$ cat config.mk
export PLATFORM = ihp-sg13g2
export DESIGN_NAME = alu_frame_ctrl
export DESIGN_NICKNAME = d
export VERILOG_FILES = /design/src/rtl/alu_frame_ctrl.sv
export SDC_FILE = /design/constraint.sdc
export NUM_CORES = 1
export LEC_CHECK = 0
export BUFFER_PORTS_ARGS = -buffer_cell sg13g2_buf_2
export CAP_MARGIN = 0
export CORE_MARGIN = 20
export CORE_UTILIZATION = 31
export CTS_CLUSTER_DIAMETER = 100
export DETAILED_ROUTE_END_ITERATION = 10
export GPL_TIMING_DRIVEN = 0
export HOLD_SLACK_MARGIN = 0.02
export PLACE_DENSITY_LB_ADDON = 0.08
export SYNTH_ARGS = -nofsm -noshare
export SYNTH_HDL_FRONTEND = slang
export SYNTH_SLANG_ARGS = --single-unit
$ cat constraint.sdc
create_clock -name i_Clock -period 1.6 [get_ports i_Clock]
set_clock_uncertainty 0.1 [all_clocks]
set_input_delay 0.08 -clock i_Clock [delete_from_list [all_inputs] [get_ports i_Clock]]
set_output_delay 0.08 -clock i_Clock [all_outputs]
set_load 0.02 [all_outputs]
$ cat src/rtl/alu_frame_ctrl.sv
// Frame sequencer between UART RX/TX and the ALU: gathers A, B, opcode, waits for
// the ALU to settle, then hands the result to TX with a start/active/done handshake.
//
// state     | meaning
// ----------+-----------------------------------------------------
// GET_A     | idle, waiting for operand A byte
// GET_B     | waiting for operand B byte (watchdog running)
// GET_OP    | waiting for opcode byte (watchdog running)
// SETTLE    | operands stable, counting down ALU latency
// LAUNCH    | o_tx_start held until TX reports active
// WAIT_TX   | waiting for TX done
// CLEAR     | zero operands/result, count the frame
module alu_frame_ctrl #(
  parameter int DATA_SIZE      = 8,
  parameter int OPCODE_SIZE    = 6,
  parameter int ALU_LATENCY    = 2,
  parameter int TIMEOUT_CYCLES = 100000,
  parameter int CNT_SIZE       = 8
) (
  input  logic                   i_Clock,
  input  logic                   i_reset_n,
  input  logic                   i_rx_done,
  input  logic [DATA_SIZE-1:0]   i_rx_data,
  input  logic [DATA_SIZE-1:0]   i_alu_result,
  input  logic                   i_tx_active,
  input  logic                   i_tx_done,
  output logic [DATA_SIZE-1:0]   o_data_A,
  output logic [DATA_SIZE-1:0]   o_data_B,
  output logic [OPCODE_SIZE-1:0] o_data_OPCODE,
  output logic                   o_tx_start,
  output logic [DATA_SIZE-1:0]   o_tx_data,
  output logic                   o_busy,
  output logic                   o_timeout,
  output logic [CNT_SIZE-1:0]    o_frame_count,
  output logic [CNT_SIZE-1:0]    o_drop_count
);

  localparam int WD_W     = $clog2(TIMEOUT_CYCLES);
  localparam int SETTLE_W = (ALU_LATENCY > 1) ? $clog2(ALU_LATENCY) : 1;
  localparam logic [WD_W-1:0]     WD_LAST     = WD_W'(TIMEOUT_CYCLES - 1);
  localparam logic [SETTLE_W-1:0] SETTLE_LOAD = SETTLE_W'(ALU_LATENCY - 1);

  typedef enum logic [2:0] {
    S_GET_A   = 3'd0,
    S_GET_B   = 3'd1,
    S_GET_OP  = 3'd2,
    S_SETTLE  = 3'd3,
    S_LAUNCH  = 3'd4,
    S_WAIT_TX = 3'd5,
    S_CLEAR   = 3'd6
  } state_t;

  state_t              state;
  logic                rx_prev;
  logic                rx_evt;
  logic                in_result_phase;
  logic [WD_W-1:0]     wd_cnt;
  logic [SETTLE_W-1:0] settle_cnt;

  // rx_prev resets high so a level already asserted at reset release is not a byte
  assign rx_evt          = i_rx_done & ~rx_prev;
  assign in_result_phase = (state == S_SETTLE) || (state == S_LAUNCH) ||
                           (state == S_WAIT_TX) || (state == S_CLEAR);

  always_ff @(posedge i_Clock or negedge i_reset_n) begin
    if (!i_reset_n) begin
      state         <= S_GET_A;
      rx_prev       <= 1'b1;
      wd_cnt        <= '0;
      settle_cnt    <= '0;
      o_data_A      <= '0;
      o_data_B      <= '0;
      o_data_OPCODE <= '0;
      o_tx_start    <= 1'b0;
      o_tx_data     <= '0;
      o_busy        <= 1'b0;
      o_timeout     <= 1'b0;
      o_frame_count <= '0;
      o_drop_count  <= '0;
    end else begin
      rx_prev   <= i_rx_done;
      o_timeout <= 1'b0;
      case (state)
        S_GET_A: begin
          if (rx_evt) begin
            o_data_A <= i_rx_data;
            wd_cnt   <= '0;
            o_busy   <= 1'b1;
            state    <= S_GET_B;
          end
        end
        S_GET_B, S_GET_OP: begin
          // an accepted byte wins over watchdog expiry in the same cycle
          if (rx_evt) begin
            wd_cnt <= '0;
            if (state == S_GET_B) begin
              o_data_B <= i_rx_data;
              state    <= S_GET_OP;
            end else begin
              o_data_OPCODE <= i_rx_data[OPCODE_SIZE-1:0];
              settle_cnt    <= SETTLE_LOAD;
              state         <= S_SETTLE;
            end
          end else if (wd_cnt == WD_LAST) begin
            o_timeout     <= 1'b1;
            o_data_A      <= '0;
            o_data_B      <= '0;
            o_data_OPCODE <= '0;
            o_busy        <= 1'b0;
            state         <= S_GET_A;
          end else begin
            wd_cnt <= wd_cnt + 1'b1;
          end
        end
        S_SETTLE: begin
          if (settle_cnt == '0) begin
            o_tx_data  <= i_alu_result;
            o_tx_start <= 1'b1;
            state      <= S_LAUNCH;
          end else begin
            settle_cnt <= settle_cnt - 1'b1;
          end
        end
        S_LAUNCH: begin
          if (i_tx_active) begin
            o_tx_start <= 1'b0;
            state      <= S_WAIT_TX;
          end
        end
        S_WAIT_TX: begin
          if (i_tx_done) state <= S_CLEAR;
        end
        S_CLEAR: begin
          o_data_A      <= '0;
          o_data_B      <= '0;
          o_data_OPCODE <= '0;
          o_tx_data     <= '0;
          o_frame_count <= o_frame_count + 1'b1;
          o_busy        <= 1'b0;
          state         <= S_GET_A;
        end
        default: begin
          o_data_A      <= '0;
          o_data_B      <= '0;
          o_data_OPCODE <= '0;
          o_tx_start    <= 1'b0;
          o_busy        <= 1'b0;
          state         <= S_GET_A;
        end
      endcase
      if (rx_evt && in_result_phase && (o_drop_count != '1))
        o_drop_count <= o_drop_count + 1'b1;
    end
  end

endmodule

==> parameters.txt, run 1 <==
Parameter                              Value

Synth
  Fraction of the yosys area taken by sequential cells    55.5%
  Mapped Avg Cell Area    18.6 µm²
  Number of warnings reported in the yosys synthesis log    1
  Predominant post-synthesis flop cell    sg13g2_dfrbpq_1
  Library cell occupying the most area in the post-synthesis netlist    sg13g2_dfrbpq_1
  Netlist cell types    30
  Number of storage elements in the synthesis netlist    71
  Top-area cell type share of the netlist area    55.5%
  Most common cell in the synthesized netlist    sg13g2_dfrbpq_1
  Post-synthesis cell area    6270 µm²
  Post-synth net total    358
  Ranking of synthesized cells by instance count    sg13g2_dfrbpq_1, sg13g2_and2_1, sg13g2_mux2_1, sg13g2_nand2_1, sg13g2_o21ai_1
  Mapped Cells    337
  Synth top area cells    sg13g2_dfrbpq_1, sg13g2_mux2_1, sg13g2_and2_1

Drt
  Total Routed Length    12700 µm
  Initial detailed-routing violation count    106
  Sum of Metal3 wire segment lengths after detailed routing    5950 µm
  Number of design rule violations left after detail routing    0
  Number of nets still failing antenna checks after routing    0
  Via count    2775
  Total iterations of the first detailed-routing run    4
  Detail-routed net length per standard cell    26.5 µm
  Vias per Instance    5.82
  Metal4 Routed Length    135 µm
  Detailed-routing wirelength on Metal2    6570 µm

Die
  Overall die area    33200 µm²
  Area of the core region    19300 µm²
  # rows    36
  Initial cell density of the core    32.5%
  Number of ports placed on the die boundary    70
  Tap cells    0
  Chip Height    182 µm
  Die boundary width    182 µm

Hold path
  Worst Hold Path Cells    6
  Hold Crit Class    in -> reg

Critical path
  FF-to-FF path depth    10
  Startpoint Class    flip-flop
  Required time at the worst-slack endpoint    1.67 ns
  Capturing element type of the critical path    flip-flop
  Stage delay of the slowest cell on the critical path    0.17 ns
  Category of the most critical setup path    reg -> reg
  Peak fanout along the critical path    8
  Most Frequent Cell on Critical Path    sg13g2_buf_4
  Slowest cell on the critical path    sg13g2_dfrbpq_1
  Cell chain of the critical path    buf_4 > buf_4 > xor2_1 > nand3_1 > buf_2 > buf_4 > a21oi_2 > or2_1 > buf_4 > mux2_1
  Arrival time of data at the critical path endpoint    1.58 ns

Clocking
  Clock network latency to the later pin of the worst-skew pair    0.29 ns
  CTS tree    built
  Total clock buffers created by CTS    17
  CTS max path bufs    2
  Root buffer cell    sg13g2_buf_8
  Register clock-pin slew on the reported worst setup and hold paths    0.03 ns
  TritonCTS Sinks    71
  CTS H-Tree Depth    4

Final layout
  Layout cell share with drive strength beyond 1    22.4%
  Final Util    42.9%
  Layout net count    491
  Area added between synthesis and finish    31.8%
  Final design instance area without fill    8260 µm²
  Antenna cell count    0

STA
  Number of max-fanout violations in the final report    1
  Final Hold Fails    0
  Final critical-path setup slack    0.0984 ns
  Total Negative Setup Slacks    0 ns
  Post-layout min period    1.50 ns
  Hold WS    0.126 ns
  RSZ-0062 raised after global routing    false
  Headroom to the max-slew limit    85.3%
  Achievable frequency    0.666 GHz
  Max-slew violation count    0
  Fraction of the cycle the final worst path needs    93.9%
  Final setup violation count    0
  Worst Tran Pin Value    0.370 ns

Power and ir drop
  Power density relative to cell area    917 nW/µm²
  Switching power of the nets    1.96 mW
  Leakage power total    747 nW
  Largest vdd supply drop    16800 µV
  Proportion of power drawn by flip-flops and latches    43.7%
  Total internal power    5.62 mW
  Switching share of total power    25.8%
  Fraction of power consumed by combinational cells    28.0%
  Clock share of power    28.3%

Global routing
  Remaining global-route overflow    0
  GR Util Metal4    0%
  First-pass GRT wire length    20000 µm
  GRT Total Usage    5.33%
  Global-route layer with the greatest usage    Metal2
  Fraction of Metal2 tracks used by global routing    12.8%
  GR Layer Usage Metal3    8.92%
  Number of global-route vias before repair    2969
  Pin count of the biggest net entering global routing    17
  Number of antenna violations at the first check in global routing    0

Placed design
  IO buf count    69
  Final HPWL from detailed placement    9570 µm
  GP Congestion    0.503
  Post-Place Setup Slack    -0.223 ns
  Cell area reported after detailed placement    7050 µm²

Status
  Run status    finished with violations
  Violated checks    fanout limit

Job
  # Max-Cap Violations    0
metrics by stage:
step | power (mW) | cells
after global routing | 7.93 | 477
after floorplan | 4.60 | 337
final | 7.58 | 477
after global placement | 5.30 | 406
after detailed placement | 5.34 | 428
after CTS | 7.58 | 477
final timing paths:
path                                  start               end  slack [ns]
setup / recovery                   state[1]  o_data_OPCODE[4]         0.1
hold / removal                    i_rx_done         wd_cnt[3]        0.13
setup reg to reg                   state[1]  o_data_OPCODE[4]         0.1
hold reg to reg            o_frame_count[7]  o_frame_count[7]        0.18
max in group asynchronous         i_reset_n  o_frame_count[1]        0.73
min in group asynchronous         i_reset_n         wd_cnt[5]        0.17
worst max-delay path: cells and delay by family (launching register included):
| kind | cells | cell delay (ns) |
|---|---|---|
| compound gates | 1 | 0.10 |
| xor+xnor | 1 | 0.13 |
| buf+inv | 5 | 0.52 |
| flops | 1 | 0.17 |
| mux | 1 | 0.17 |
| simple gates | 2 | 0.21 |
power by group through the flow:
stage	Clock [mW]	Sequential (mW)	Combinational (mW)
2_1_floorplan	0	3.54	1.06
3_5_place_dp	0	3.34	2.00
4_1_cts	2.18	3.32	2.07
5_1_grt	2.25	3.36	2.32
6_report	2.15	3.31	2.12
3_3_place_gp	0	3.33	1.97
flip-flops by register name, indices dropped and copies added (netlist names):
| name | flops |
|---|---|
| o_frame_count | 8 |
| o_busy | 1 |
| o_data_A | 8 |
| rx_prev | 1 |
| o_data_OPCODE | 6 |
| o_data_B | 8 |
| o_timeout | 1 |
| o_drop_count | 8 |
| wd_cnt | 17 |
| state | 3 |
| settle_cnt | 1 |
| o_tx_start | 1 |
| o_tx_data | 8 |
layout make-up:
type	count	area, µm²
Fill cell	1159	11000
Sequential cell	71	3480
Multi-Input combinational cell	241	2620
Timing Repair Buffer	115	1180
Clock buffer	17	749
Buffer	14	136
Inverter	10	54.4
Clock inverter	9	49.0
what timing repair did:
item / 4_1_cts / 5_1_grt
hold buffers: 19 / 0
gates resized for setup: 4 / 8
pin swaps: 2 / 1
setup endpoints to repair: 22 / 37
setup buffers: 4 / 1
hold endpoints to repair: 33 / 0
logic make-up after synthesis:
kind of cell | after synthesis | synth area share, %
and+or+nand+nor | 140 | 20.5
AOI/OAI and AO/OA | 56 | 9.23
muxes | 23 | 6.66
DFF | 71 | 55.5
xor gates and xnor gates | 22 | 5.09
buffers and inverters | 25 | 3.01
layout by cell type, fill, tap and decap left out, types with 3 or more instances in the layout:
cell type,n
sg13g2_a21oi_1,11
sg13g2_nor4_1,3
sg13g2_xnor2_1,9
sg13g2_inv_1,19
sg13g2_a21o_1,15
sg13g2_nand4_1,5
sg13g2_nand2_1,22
sg13g2_buf_1,29
sg13g2_nand2b_1,4
sg13g2_dfrbpq_1,71
sg13g2_o21ai_1,22
sg13g2_and3_1,3
sg13g2_nor4_2,3
sg13g2_buf_4,5
sg13g2_buf_2,74
sg13g2_nor3_1,8
sg13g2_nand3_1,13
sg13g2_a22oi_1,6
sg13g2_and2_1,37
sg13g2_mux2_1,23
sg13g2_or2_1,7
sg13g2_buf_16,16
sg13g2_buf_8,3
sg13g2_dlygate4sd3_1,19
sg13g2_xor2_1,13
sg13g2_nor2b_1,5
sg13g2_nor2_1,19
layer usage:
metal	share of wire [%]	vias up
Metal5	0	-
Metal2	52	1258
Metal3	47	29
Metal1	-	1488
Metal4	1.1	0
Note: power is estimated with default switching activity, not from simulation.
==> run 2: changes to the inputs <==
--- a/config.mk
+++ b/config.mk
@@ -5,12 +5,12 @@
 export SDC_FILE = /design/constraint.sdc
 export NUM_CORES = 1
 export LEC_CHECK = 0
-export BUFFER_PORTS_ARGS = -buffer_cell sg13g2_buf_2
 export CAP_MARGIN = 0
 export CORE_MARGIN = 20
 export CORE_UTILIZATION = 31
 export CTS_CLUSTER_DIAMETER = 100
 export DETAILED_ROUTE_END_ITERATION = 10
+export DONT_BUFFER_PORTS = 1
 export GPL_TIMING_DRIVEN = 0
 export HOLD_SLACK_MARGIN = 0.02
 export PLACE_DENSITY_LB_ADDON = 0.08
==> run 2 against run 1 <==
  * The flow still finishes with violations (fanout limit)
  * Worst hold slack got worse by 0.068 ns
  * Clock-buffer cell count unchanged
  * First-iteration DRC count rose by 11%
  * Flip-flop and latch count did not move
  * Critical endpoint is now o_data_B[7]
  * Sequential power grew 9.4%
  * Clock power hardly changed
  * Global-route usage decreased by 0.068 points
  * Via count is 9.9% lower
  * Highest routed layer unchanged
  * Core utilization fell by 3.3 points
  * Sequential share of layout area is 3.5 points higher
==> parameters.txt, run 2 (synthesized netlist as in run 1, its figures left out) <==
Parameter                              Value

Global routing
  First-pass GRT wire length    19400 µm (-2.8%)
  Number of antenna violations at the first check in global routing    0 (unchanged)
  Fraction of Metal2 tracks used by global routing    13.1% (+0.24 points)
  Pin count of the biggest net entering global routing    72 (+55)
  Global-route layer with the greatest usage    Metal2
  GR Util Metal4    0% (unchanged)
  GR Layer Usage Metal3    8.49% (-0.43 points)
  Number of global-route vias before repair    2693 (-9.3%)
  Remaining global-route overflow    0 (unchanged)
  GRT Total Usage    5.26% (-0.068 points)

Power and ir drop
  Sum of internal, switching and leakage power    7.30 mW (-3.7%)
  Total internal power    5.41 mW (-3.8%)
  Switching share of total power    25.9% (+0.062 points)
  Proportion of power drawn by flip-flops and latches    49.7% (+6.0 points)
  Power density relative to cell area    957 nW/µm² (+4.3%)
  Clock share of power    29.2% (+0.9 points)
  Leakage power total    780 nW (+4.5%)
  Largest vdd supply drop    10300 µV (-38%)
  Fraction of power consumed by combinational cells    21.1% (-6.9 points)
  Switching power of the nets    1.89 mW (-3.5%)

Final layout
  Fill cells    1175 (+1.4%)
  Largest register FFs    17 (unchanged)
  Area added between synthesis and finish    21.6%
  Layout cell share with drive strength beyond 1    9.77% (-13 points)
  Layout net count    413 (-16%)
  Antenna cell count    0 (unchanged)
  Most common library cell in the layout ignoring fill and taps    sg13g2_dfrbpq_1
  Post-route non-filler standard cell count    399 (-16%)
  Final design instance area without fill    7620 µm² (-7.7%)
  Most frequent cells in the layout    sg13g2_dfrbpq_1, sg13g2_and2_1, sg13g2_mux2_1, sg13g2_nand2_1, sg13g2_o21ai_1
  Register name with the most flops    wd_cnt

STA
  Achievable frequency    0.666 GHz (about the same)
  Number of max-fanout violations in the final report    2 (+1)
  Max-slew violation count    0 (unchanged)
  Final critical-path setup slack    0.0995 ns (+0.00115 ns)
  Post-layout min period    1.50 ns (-0.00115 ns)
  Final Hold Fails    0 (unchanged)
  Total Negative Setup Slacks    0 ns (unchanged)
  RSZ-0062 raised after global routing    false
  Worst Tran Pin Value    0.330 ns (-0.0401 ns)
  Final setup violation count    0 (unchanged)
  Fraction of the cycle the final worst path needs    93.8% (about the same)
  Headroom to the max-slew limit    86.9% (+1.6 points)

Die
  Die boundary width    182 µm (unchanged)
  Number of ports placed on the die boundary    70 (unchanged)
  Overall die area    33200 µm² (unchanged)
  Chip Height    182 µm (unchanged)
  # rows    36 (unchanged)
  Area of the core region    19300 µm² (unchanged)
  Tap cells    0 (unchanged)
  Initial cell density of the core    32.5% (unchanged)

Job
  # Max-Cap Violations    0 (unchanged)

Critical path
  Arrival time of data at the critical path endpoint    1.57 ns (about the same)
  Peak fanout along the critical path    8 (unchanged)
  Required time at the worst-slack endpoint    1.67 ns (about the same)
  Cell chain of the critical path    buf_4 > buf_4 > xor2_1 > nand3_1 > buf_2 > buf_4 > a21oi_2 > nand2b_1 > buf_8 > mux2_1
  Capturing element type of the critical path    flip-flop
  Stage delay of the slowest cell on the critical path    0.17 ns (about the same)
  Most Frequent Cell on Critical Path    sg13g2_buf_4
  Slowest cell on the critical path    sg13g2_dfrbpq_1
  Category of the most critical setup path    reg -> reg
  Startpoint Class    flip-flop

Drt
  Detailed-routing wirelength on Metal2    6550 µm (-0.40%)
  Total Routed Length    12400 µm (-1.8%)
  Vias per Instance    6.27 (+7.7%)
  Detail-routed net length per standard cell    31.2 µm (+17%)
  Number of design rule violations left after detail routing    0 (unchanged)
  Number of nets still failing antenna checks after routing    0 (unchanged)
  Sum of Metal3 wire segment lengths after detailed routing    5750 µm (-3.4%)
  Via count    2500 (-9.9%)
  Initial detailed-routing violation count    118 (+11%)
  Metal4 Routed Length    140 µm (+3.7%)
  Total iterations of the first detailed-routing run    5 (+1)

Clocking
  CTS tree    built
  Clock network latency to the later pin of the worst-skew pair    0.30 ns (about the same)
  Root buffer cell    sg13g2_buf_8
  Total clock buffers created by CTS    17 (unchanged)
  Register clock-pin slew on the reported worst setup and hold paths    0.03 ns (about the same)
  CTS max path bufs    2 (unchanged)
  TritonCTS Sinks    71 (unchanged)
  CTS H-Tree Depth    4 (unchanged)

Hold path
  Hold Crit Class    in -> reg

Placed design
  Final HPWL from detailed placement    8620 µm (-9.9%)
  Post-Place Setup Slack    -0.262 ns (-0.0385 ns)
  GP Congestion    0.496 (-1.5%)
  Placed instance count    346 (-19%)
  IO buf count    0 (-100%)
  Cell area reported after detailed placement    6330 µm² (-10%)

Status
  Run status    finished with violations
  Violated checks    fanout limit
==> run 2: cell types whose count changed in the layout (fill, tap and decap cells not counted) <==
cell	delta
sg13g2_buf_2	-69
sg13g2_buf_1	-12
sg13g2_dlygate4sd3_1	+2
sg13g2_and2_1	-1
sg13g2_and2_2	+1
sg13g2_buf_16	+1
sg13g2_nor2_1	+1
sg13g2_nor2_2	-1
==> run 2: critical path, delay by kind of cell (launching register included) <==
family                    cells  cell delay [ns]
AOI/OAI and AO/OA             1             0.12
DFF                           1             0.17
and+or+nand+nor               2             0.22
xor gates and xnor gates      1             0.12
muxes                         1             0.16
buffers and inverters         5             0.51
==> run 2: timing repair <==
| item | CTS | global route |
|---|---|---|
| setup endpoints to repair | 32 | 40 |
| endpoints found under the hold margin | 104 | 72 |
| resized for setup | 5 | 8 |
| pin swaps | 3 | 2 |
| setup buffers | 4 | 2 |
| hold buffers | 19 | 3 |
==> run 2: layout make-up <==
type / count / area (µm²) / area share [%]
clock inverters: 9 / 49.0 / 0.643
inverters: 10 / 54.4 / 0.714
repair buffers: 37 / 532 / 6.97
flip-flops and latches: 71 / 3480 / 45.6
multi-input cells: 241 / 2620 / 34.3
plain buffers: 14 / 145 / 1.90
clock buffers: 17 / 749 / 9.83
==> run 2: power groups by stage <==
| stage | registers (mW) | clock network [mW] | logic (mW) |
|---|---|---|---|
| after floorplan | 3.54 | 0 | 1.06 |
| after global placement | 3.67 | 0 | 1.33 |
| after CTS | 3.66 | 2.19 | 1.45 |
| final | 3.62 | 2.13 | 1.54 |
| after detailed placement | 3.67 | 0 | 1.36 |
| after global routing | 3.70 | 2.26 | 1.71 |
==> run 2: final timing paths <==
check	startpoint	end	slack (ns)	cells past startpoint
max	state[1]	o_data_B[7]	0.1	10
min reg2reg	wd_cnt[3]	wd_cnt[3]	0.20	2
max in group asynchronous	i_reset_n	o_tx_data[7]	0.96	2
min	i_tx_done	state[0]	0.06	5
min in group asynchronous	i_reset_n	wd_cnt[14]	0.41	2
max reg2reg	state[1]	o_data_B[7]	0.1	10
==> run 2: layer usage <==
layer / share of wire (%) / up-vias
Metal1: - / 1328
Metal5: 0 / -
Metal2: 53 / 1147
Metal3: 46 / 25
Metal4: 1.1 / 0
==> run 2: metrics by stage <==
stage / utilization (%) / hold slack [ns]
2_1_floorplan: - / 0.0308
3_3_place_gp: 32.5 / 0.0377
3_5_place_dp: 32.9 / 0.0457
4_1_cts: 38.9 / -0.155
5_1_grt: 39.6 / 0.0460
6_report: 39.6 / 0.0578
==> run 3: changes to the inputs <==
--- a/config.mk
+++ b/config.mk
@@ -14,6 +14,7 @@
 export GPL_TIMING_DRIVEN = 0
 export HOLD_SLACK_MARGIN = 0.02
 export PLACE_DENSITY_LB_ADDON = 0.08
+export RECOVER_POWER = 25
 export SYNTH_ARGS = -nofsm -noshare
 export SYNTH_HDL_FRONTEND = slang
 export SYNTH_SLANG_ARGS = --single-unit
==> run 3 against run 2 <==
  * The run still ends with fanout limit unresolved
  * Clock power is essentially flat
  * Combinational power is essentially flat
  * Largest cell class unchanged
  * First-iteration DRC count grew 8.5%
  * Cell count is the same
  * Setup slack is essentially flat
  * Critical endpoint unchanged
  * Non-clock buffer count is the same
  * Die area is the same
  * Sequential share of layout area grew 0.22 points
==> parameters.txt, run 3 (synthesized netlist as in run 1, its figures left out) <==
Parameter                              Value

Clocking
  Total clock buffers created by CTS    17 (unchanged)
  CTS H-Tree Depth    4 (unchanged)
  TritonCTS Sinks    71 (unchanged)
  Register clock-pin slew on the reported worst setup and hold paths    0.03 ns (about the same)
  Clock network latency to the later pin of the worst-skew pair    0.30 ns (about the same)
  Root buffer cell    sg13g2_buf_8
  CTS tree    built
  CTS max path bufs    2 (unchanged)

Job
  # Max-Cap Violations    0 (unchanged)

Global routing
  Pin count of the biggest net entering global routing    72 (unchanged)
  Number of global-route vias before repair    2693 (unchanged)
  Remaining global-route overflow    0 (unchanged)
  Number of antenna violations at the first check in global routing    0 (unchanged)
  First-pass GRT wire length    19400 µm (unchanged)
  GRT Total Usage    5.26% (unchanged)

STA
  RSZ-0062 raised after global routing    false
  Fraction of the cycle the final worst path needs    93.8% (about the same)
  Max-slew violation count    0 (unchanged)
  Number of max-fanout violations in the final report    2 (unchanged)
  Final Hold Fails    0 (unchanged)
  Hold WS    0.0578 ns (+0.00000110 ns)
  Post-layout min period    1.50 ns (+0.00000340 ns)
  Worst Tran Pin Value    0.994 ns (+0.664 ns)
  Final setup violation count    0 (unchanged)
  Headroom to the max-slew limit    60.4% (-26 points)
  Total Negative Setup Slacks    0 ns (unchanged)
  Achievable frequency    0.666 GHz (about the same)

Power and ir drop
  Fraction of power consumed by combinational cells    21.1% (about the same)
  Sum of internal, switching and leakage power    7.29 mW (about the same)
  Proportion of power drawn by flip-flops and latches    49.7% (about the same)
  Switching share of total power    25.9% (about the same)
  Total internal power    5.41 mW (about the same)
  Leakage power total    781 nW (about the same)
  Largest vdd supply drop    10300 µV (about the same)
  Power density relative to cell area    961 nW/µm² (+0.45%)
  Switching power of the nets    1.89 mW (about the same)
  Clock share of power    29.2% (about the same)

Placed design
  Placed instance count    346 (unchanged)
  IO buf count    0 (unchanged)
  Cell area reported after detailed placement    6330 µm² (unchanged)
  Final HPWL from detailed placement    8620 µm (unchanged)
  GP Congestion    0.496 (unchanged)

Critical path
  Start of the worst register-to-register path    state[1]
  Start point of the critical path    state[1]
  Capturing element type of the critical path    flip-flop
  Startpoint Class    flip-flop
  Arrival time of data at the critical path endpoint    1.57 ns (about the same)
  Category of the most critical setup path    reg -> reg
  Peak fanout along the critical path    8 (unchanged)
  FF-to-FF path depth    10 (unchanged)
  Required time at the worst-slack endpoint    1.67 ns (about the same)

Die
  Die boundary width    182 µm (unchanged)
  Tap cells    0 (unchanged)
  Overall die area    33200 µm² (unchanged)
  Number of ports placed on the die boundary    70 (unchanged)
  Area of the core region    19300 µm² (unchanged)
  # rows    36 (unchanged)
  Initial cell density of the core    32.5% (unchanged)
  Chip Height    182 µm (unchanged)

Drt
  Initial detailed-routing violation count    128 (+8.5%)
  Detail-routed net length per standard cell    31.1 µm (about the same)
  Number of design rule violations left after detail routing    0 (unchanged)
  Number of nets still failing antenna checks after routing    0 (unchanged)
  Via count    2497 (-0.12%)
  Total Routed Length    12400 µm (about the same)
  Vias per Instance    6.26 (-0.12%)
  Total iterations of the first detailed-routing run    5 (unchanged)

Final layout
  Fill cells    1179 (+0.34%)
  Layout net count    413 (unchanged)
  Most frequent cells in the layout    sg13g2_dfrbpq_1, sg13g2_and2_1, sg13g2_mux2_1, sg13g2_nand2_1, sg13g2_o21ai_1
  Post-route non-filler standard cell count    399 (unchanged)
  Most common library cell in the layout ignoring fill and taps    sg13g2_dfrbpq_1
  Layout cell share with drive strength beyond 1    9.77% (unchanged)
  Register name with the most flops    wd_cnt
  Antenna cell count    0 (unchanged)
  Area added between synthesis and finish    21.0%
  Largest register FFs    17 (unchanged)
  Final design instance area without fill    7590 µm² (-0.48%)

Hold path
  Hold Crit Class    in -> reg
  Worst Hold Path Cells    5 (unchanged)
  Startpoint of the tightest hold check path    i_tx_done

Status
  Run status    finished with violations
  Violated checks    fanout limit
run 3: what timing repair did:
| action | in CTS | in global routing |
|---|---|---|
| endpoints found under the hold margin | 104 | 72 |
| setup endpoints to repair | 32 | 40 |
| pin swaps | 3 | 2 |
| gates resized for setup | 5 | 8 |
| gates cloned | 0 | 0 |
| setup buffers | 4 | 2 |
| hold buffers | 19 | 3 |
run 3: layout make-up:
class | count | area, µm² | share of cell area (%)
Sequential cell | 71 | 3480 | 45.8
Inverter | 10 | 54.4 | 0.717
Multi-Input combinational cell | 241 | 2620 | 34.5
Clock buffer | 17 | 749 | 9.88
Buffer | 14 | 145 | 1.91
Timing Repair Buffer | 37 | 495 | 6.53
Clock inverter | 9 | 49.0 | 0.646
run 3: final timing paths:
| kind | slack [ns] | endpoint |
|---|---|---|
| max in group asynchronous | 0.24 | o_tx_data[7] |
| min reg2reg | 0.20 | wd_cnt[3] |
| max | 0.1 | o_data_B[7] |
| min | 0.06 | state[0] |
| max reg2reg | 0.1 | o_data_B[7] |
| min in group asynchronous | 1.11 | wd_cnt[14] |
run 3: routing by layer:
metal   global-route usage, %  vias to the layer above  share of wire (%)  wire length [µm]
Metal5                      0                        -                  0                 0
Metal4                      0                        0                1.1               140
Metal3                   8.49                       25                 46              5740
Metal2                   13.1                     1144                 53              6550
Metal1                      -                     1328                  -                 -
run 3: worst max-delay path: stages, from the launching register on:
cell and delay, ns:
sg13g2_dfrbpq_1 0.17, sg13g2_buf_4 0.09, sg13g2_buf_4 0.11, sg13g2_xor2_1 0.12
sg13g2_nand3_1 0.10, sg13g2_buf_2 0.11, sg13g2_buf_4 0.10, sg13g2_a21oi_2 0.12
sg13g2_nand2b_1 0.12, sg13g2_buf_8 0.10, sg13g2_mux2_1 0.16
run 3: power groups by stage:
stage	combinational (mW)	clock, mW	sequential, mW
final	1.54	2.13	3.63
after global routing	1.70	2.26	3.70
after CTS	1.45	2.19	3.66
after detailed placement	1.36	0	3.67
after global placement	1.33	0	3.67
after floorplan	1.06	0	3.54
run 3: stage by stage:
step                      setup WS, ns  util [%]
after detailed placement        -0.262      32.9
after global placement         -0.0294      32.5
after floorplan                  0.267         -
after CTS                       0.0136      38.9
final                           0.0995      39.4
after global routing           0.00224      39.4
